<file path="src/rtl/sram_pkg.sv">
// Shared definitions for the 1R1W SRAM: byte-lane width, clear-FSM states,
// and lane-count helper.
package sram_pkg;

  localparam int unsigned LANE_W = 8;

  typedef enum logic {
    CLEAR,
    READY
  } clearState_t;

  function automatic int unsigned laneCount(input int unsigned dataW);
    return dataW / LANE_W;
  endfunction

endpackage

</file>
<file path="src/rtl/sram_clear_fsm.sv">
// Post-reset clear engine: walks every word address once, strobing a zero
// write per cycle, then raises ready until the next reset.
module sram_clear_fsm
  import sram_pkg::*;
#(
  parameter int unsigned ADDR_W = 7,
  parameter int unsigned DEPTH  = 128
) (
  input  logic              clock,
  input  logic              reset,
  output logic              clearWe,
  output logic [ADDR_W-1:0] clearAddr,
  output logic              ready
);

  localparam logic [ADDR_W-1:0] LAST = ADDR_W'(DEPTH - 1);

  clearState_t       state, stateNext;
  logic [ADDR_W-1:0] count, countNext;

  always_ff @(posedge clock or posedge reset) begin
    if (reset) begin
      state <= CLEAR;
      count <= '0;
    end else begin
      state <= stateNext;
      count <= countNext;
    end
  end

  always_comb begin
    stateNext = state;
    countNext = count;
    if (state == CLEAR) begin
      if (count == LAST) stateNext = READY;
      else               countNext = count + 1'b1;
    end
  end

  assign clearWe   = (state == CLEAR);
  assign clearAddr = count;
  assign ready     = (state == READY);

endmodule

</file>
<file path="src/rtl/sram_1r1w_param.sv">
// Parametrised 1-read/1-write synchronous SRAM with byte-lane write mask,
// registered read and optional read-during-write bypass.
// Define SRAM_INIT_CLEAR_EN to zero the array after reset before Ready rises.
module sram_1r1w_param
  import sram_pkg::*;
#(
  parameter int unsigned DATA_W = 32,
  parameter int unsigned ADDR_W = 7,
  parameter int unsigned DEPTH  = 128,
  parameter bit          BYPASS = 1'b1
) (
  input  logic                   clock,
  input  logic                   reset,
  input  logic                   WE,
  input  logic [ADDR_W-1:0]      WriteAddress,
  input  logic [DATA_W/8-1:0]    WriteMask,
  input  logic [DATA_W-1:0]      WriteBus,
  input  logic                   RE,
  input  logic [ADDR_W-1:0]      ReadAddress,
  output logic [DATA_W-1:0]      ReadBus,
  output logic                   ReadValid,
  output logic                   Ready
);

  localparam int unsigned   LANES   = laneCount(DATA_W);
  localparam logic [ADDR_W:0] DEPTH_L = (ADDR_W + 1)'(DEPTH);

  logic              clearWe;
  logic [ADDR_W-1:0] clearAddr;
  logic              ready;

`ifdef SRAM_INIT_CLEAR_EN
  sram_clear_fsm #(
    .ADDR_W(ADDR_W),
    .DEPTH (DEPTH)
  ) uClear (
    .clock    (clock),
    .reset    (reset),
    .clearWe  (clearWe),
    .clearAddr(clearAddr),
    .ready    (ready)
  );
`else
  assign clearWe   = 1'b0;
  assign clearAddr = '0;
  assign ready     = 1'b1;
`endif

  assign Ready = ready;

  logic [DATA_W-1:0] mem [DEPTH];

  logic              userWrite, userRead, readInRange, collide;
  logic              memWe;
  logic [ADDR_W-1:0] memAddr;
  logic [LANES-1:0]  memMask;
  logic [DATA_W-1:0] memData;
  logic [DATA_W-1:0] oldWord, fwdWord;

  assign userWrite   = WE & ready & ({1'b0, WriteAddress} < DEPTH_L);
  assign userRead    = RE & ready;
  assign readInRange = ({1'b0, ReadAddress} < DEPTH_L);
  assign collide     = userWrite & (WriteAddress == ReadAddress);

  // Clear engine owns the write port while it runs; user writes are blocked by ready.
  always_comb begin
    memWe   = userWrite;
    memAddr = WriteAddress;
    memMask = WriteMask;
    memData = WriteBus;
    if (clearWe) begin
      memWe   = 1'b1;
      memAddr = clearAddr;
      memMask = '1;
      memData = '0;
    end
  end

  always_ff @(posedge clock) begin
    if (memWe) begin
      for (int unsigned b = 0; b < LANES; b++) begin
        if (memMask[b]) mem[memAddr][b*LANE_W +: LANE_W] <= memData[b*LANE_W +: LANE_W];
      end
    end
  end

  assign oldWord = mem[ReadAddress];

  always_comb begin
    fwdWord = oldWord;
    for (int unsigned b = 0; b < LANES; b++) begin
      if (WriteMask[b]) fwdWord[b*LANE_W +: LANE_W] = WriteBus[b*LANE_W +: LANE_W];
    end
  end

  always_ff @(posedge clock or posedge reset) begin
    if (reset) begin
      ReadBus   <= '0;
      ReadValid <= 1'b0;
    end else begin
      ReadValid <= userRead;
      if (userRead) begin
        if (!readInRange)          ReadBus <= '0;
        else if (BYPASS && collide) ReadBus <= fwdWord;
        else                       ReadBus <= oldWord;
      end
    end
  end

endmodule
</file>
<file path="config.mk">
export PLATFORM = asap7
export DESIGN_NAME = sram_1r1w_param
export DESIGN_NICKNAME = d
export VERILOG_FILES = /design/src/rtl/sram_pkg.sv /design/src/rtl/sram_clear_fsm.sv /design/src/rtl/sram_1r1w_param.sv
export SDC_FILE = /design/constraint.sdc
export NUM_CORES = 2
export LEC_CHECK = 0
export BUFFER_PORTS_ARGS = -buffer_cell BUFx2_ASAP7_75t_R
export CAP_MARGIN = 20
export CORE_ASPECT_RATIO = 1.5
export CORE_UTILIZATION = 45
export CORNER = TC
export DETAILED_ROUTE_END_ITERATION = 10
export PLACE_DENSITY = 0.7
export SLEW_MARGIN = 20
export SYNTH_ARGS = -nofsm -noshare
export SYNTH_HDL_FRONTEND = slang
export SYNTH_HIERARCHICAL = 1
export SYNTH_MINIMUM_KEEP_SIZE = 0
export SYNTH_SLANG_ARGS = --single-unit
</file>
<file path="constraint.sdc">
# times in ps, capacitances in fF
create_clock -name clock -period 480 [get_ports clock]
set_input_delay 96 -clock clock [delete_from_list [all_inputs] [get_ports clock]]
set_output_delay 96 -clock clock [all_outputs]
set_load 2 [all_outputs]
</file>
==> reports/qor.yml <==
status: "finished clean"
internal-power_mw: 18.2
synthCells: 21900
cp_data_arrival_time_ps: 511
clkPwrFrac_pct: 36.0
ant_nets: 0
clkSinkCount: 4129
p_sw_share_pct: 24.1
layout-drive-gt1-share_pct: 25.7
final_cell_count_no_fill: 22400
postCtsHoldBufs: 70
worstHoldPathType: "in -> reg"
type_of_element_launching_the_critical_path: "primary input"
hold-path-endpoint: "mem[50][5]"
holdPathStages: 2
final_weighted_congestion_in_routability_driven_placement: 0.619
critical_path.reg2reg.endpoint: "ReadBus[7]"
design.final.nets: 21200
r2r_start: "mem[31][7]"
die_w_um: 66.5
post-route-drc-count: 0
netlist.top_cell.by_area: "DFFHQNx1_ASAP7_75t_R"
cp_max_fo: 89
initial_core_utilization_pct: 45.1
drt-wirelength-per-cell_um: 3.42
clk-insertion-delay-late_ps: 143
synthMostInstantiatedCell: "DFFHQNx1_ASAP7_75t_R"
dieArea_mm2: 0.00657
ys_async_sr_fraction_pct: 0.799
numCtsBuffers: 195
gr-usage-all-layers_pct: 13.3
synth_common_cells: "DFFHQNx1_ASAP7_75t_R (4096), AO21x1_ASAP7_75t_R (3748), NOR2x1_ASAP7_75t_R (2945)"
rsz0062_at_grt: "no"
period_minus_slack_ps: 395
ys_seq_elements: 4129
post_synth_instance_area_mm2: 0.00281
drtPass1Iterations: 8
floorplan.die.height_um: 98.8
dp_hpwl_um: 51000
clkTransAtPathRegs_ps: 23
holdCritStartpoint: "WriteBus[5]"
num_vias: 196000
wl_m2_um: 25200
buffer_ports.inserted: 86
seq_area_frac_synth_pct: 43.0
core_region_area_mm2: 0.00623
r2r_slack_ps: 142
timing.max_slew.rel_slack_pct: 24.5
worst_slew_pin_slew_ps: 242
clockBufferDepth: 4
power_density_mw_per_mm2: 8160
number_of_global_route_vias_before_repair: 168000
placed_cells_incl_taps: 22000
synth_compound_gate_area_share_pct: 25.9
synthSimpleGateAreaFrac_pct: 23.3
syn_to_final_growth_pct: 4.33
drt-total-wl_um: 76500
slew_violations: 0
boundaryPins: 88
maxClockFrequency_mhz: 2530
detailed_place.area_mm2: 0.00281
vdd.ir_drop.worst_v: 0.00518
detailroute.wirelength.m4_um: 8860
adder_and_majority_cell_fraction_of_the_synthesized_area_pct: 0
netlist.area_leader.share_pct: 42.5
finalHoldViolCount: 0
via_cell_ratio: 8.75
htree_levels: 4
total_leakage_power_nw: 2750
synth_comb_area_leader: "compound AO/OA/AOI/OAI gates"
critical_path_data_required_time_ps: 596
final.period_utilization_pct: 82.4
grt_pass1_wl_um: 108000
final.setup_skew_ps: 16.7
clk_root_buffer_cell: "BUFx24_ASAP7_75t_R"
max-cap-violations: 0
pwr-share-comb_pct: 14.0
setup-tns-final_ps: 0
n_antenna_cell: 0
setup_viol: 0
layout_setup_ws_ps: 84.5
post_cts_resize_count: 0
seq_power_share_pct: 49.9
worstSetupEndpointType: "register"
p_switching_mw: 5.76
clock_tree_from_tritoncts: "built"
rows: 358
detailedRoute.firstIterationViolations: 4996
cts_setup_buffers: 0
cell_types_occupying_the_most_area_after_synthesis: "DFFHQNx1_ASAP7_75t_R (43%), AO21x1_ASAP7_75t_R (12%), NOR2x1_ASAP7_75t_R (9.2%)"
grt_overflow_total: 0
routed-wl-m3_um: 39500
worst-setup-path-type: "in -> reg"
place_worst_setup_slack_ps: -43.7
layout.cell_area.non_filler_mm2: 0.00293
largest_net_degree_at_the_start_of_global_routing: 90
synth-main-ff-cell: "DFFHQNx1_ASAP7_75t_R"
post_synth_xor_area_fraction_pct: 0.0400
post_synth_num_cell_types: 39
yosysWarnings: 32
worst_r2r_path_depth: 8
fin_util_pct: 47.0
post_synth.cell_area_avg_um2: 0.128
## state kept, by name, indices dropped and copies added (netlist names)
register	flops
ReadBus	32
mem	4096
ReadValid	1
## layer usage
metal	vias up	global-route usage, %	share of wire (%)
M7	-	0.0431	0.042
M6	8	0	0.018
M5	22	3.18	3.7
M4	1146	2.96	12
M3	12400	29.5	52
M2	110000	28.8	33
M1	72300	-	-
## power by group through the flow
stage                     Sequential (mW)  Combinational (mW)  Clock [mW]
after global routing                 12.0                3.48        8.87
after CTS                            12.0                3.33        8.62
after floorplan                      12.3                2.74           0
after detailed placement             12.3                3.30           0
final                                12.0                3.36        8.62
after global placement               12.3                3.29           0
## worst max path at each step
| stage | from | endpoint | slack [ps] |
|---|---|---|---|
| floorplan | ReadAddress[2] | ReadBus[29] | 74 |
| global placement | ReadAddress[0] | ReadBus[13] | -44 |
| detailed placement | ReadAddress[0] | ReadBus[13] | -44 |
| CTS | ReadBus[6] | ReadBus[6] | 76 |
| global route | ReadBus[14] | ReadBus[14] | 88 |
| finish | ReadAddress[0] | ReadBus[13] | 85 |
## final cells by class
class	count	area (um^2)
tie	34	1.49
fill	29400	3300
tap	1076	31.4
multi-input combinational	14400	1380
inverter	905	40.0
timing repair buffer	1498	159
clock inverter	33	3.27
clock buffer	318	108
sequential	4129	1210
## placed cells by master, fill, tap and decap left out, types with 81 or more instances in the layout
| cell | instances |
|---|---|
| DFFHQNx1_ASAP7_75t_R | 4096 |
| AO21x1_ASAP7_75t_R | 3748 |
| NOR2x1_ASAP7_75t_R | 2945 |
| NAND2x1_ASAP7_75t_R | 2223 |
| OA211x2_ASAP7_75t_R | 1303 |
| OA21x2_ASAP7_75t_R | 998 |
| BUFx3_ASAP7_75t_R | 932 |
| INVx1_ASAP7_75t_R | 897 |
| OR2x2_ASAP7_75t_R | 533 |
| AND2x2_ASAP7_75t_R | 510 |
| AND3x1_ASAP7_75t_R | 468 |
| AOI211x1_ASAP7_75t_R | 406 |
| BUFx6f_ASAP7_75t_R | 403 |
| OR4x1_ASAP7_75t_R | 244 |
| AND4x1_ASAP7_75t_R | 240 |
| OR3x1_ASAP7_75t_R | 222 |
| BUFx24_ASAP7_75t_R | 217 |
| OAI21x1_ASAP7_75t_R | 180 |
| BUFx2_ASAP7_75t_R | 146 |
| OA33x2_ASAP7_75t_R | 118 |
| AO33x2_ASAP7_75t_R | 112 |
| BUFx10_ASAP7_75t_R | 81 |
## critical path, cell delays in order
cell	delay, ps
BUFx8_ASAP7_75t_R	25
BUFx6f_ASAP7_75t_R	32
BUFx10_ASAP7_75t_R	34
OR2x2_ASAP7_75t_R	57
OA211x2_ASAP7_75t_R	39
AOI211x1_ASAP7_75t_R	16
OR4x1_ASAP7_75t_R	25
OA21x2_ASAP7_75t_R	29
AO32x1_ASAP7_75t_R	28
AND3x1_ASAP7_75t_R	25
OR3x1_ASAP7_75t_R	17
## through the flow
step,power (mW),hold slack [ps]
floorplan,15.0,50.6
global placement,15.6,51.9
detailed placement,15.6,52.8
CTS,23.9,0.203
global route,24.3,20.7
finish,23.9,32.4
## cell families (layout without fill, tap and decap cells)
group                  Yosys count  in the layout
XOR/XNOR                         7              7
AND/OR/NAND/NOR               7387           7387
other                            1             34
flip-flops                    4129           4129
buffers and inverters         3367           2754
AO/OA/AOI/OAI                 7005           7005
No activity file was read; power rests on OpenSTA's default activity.
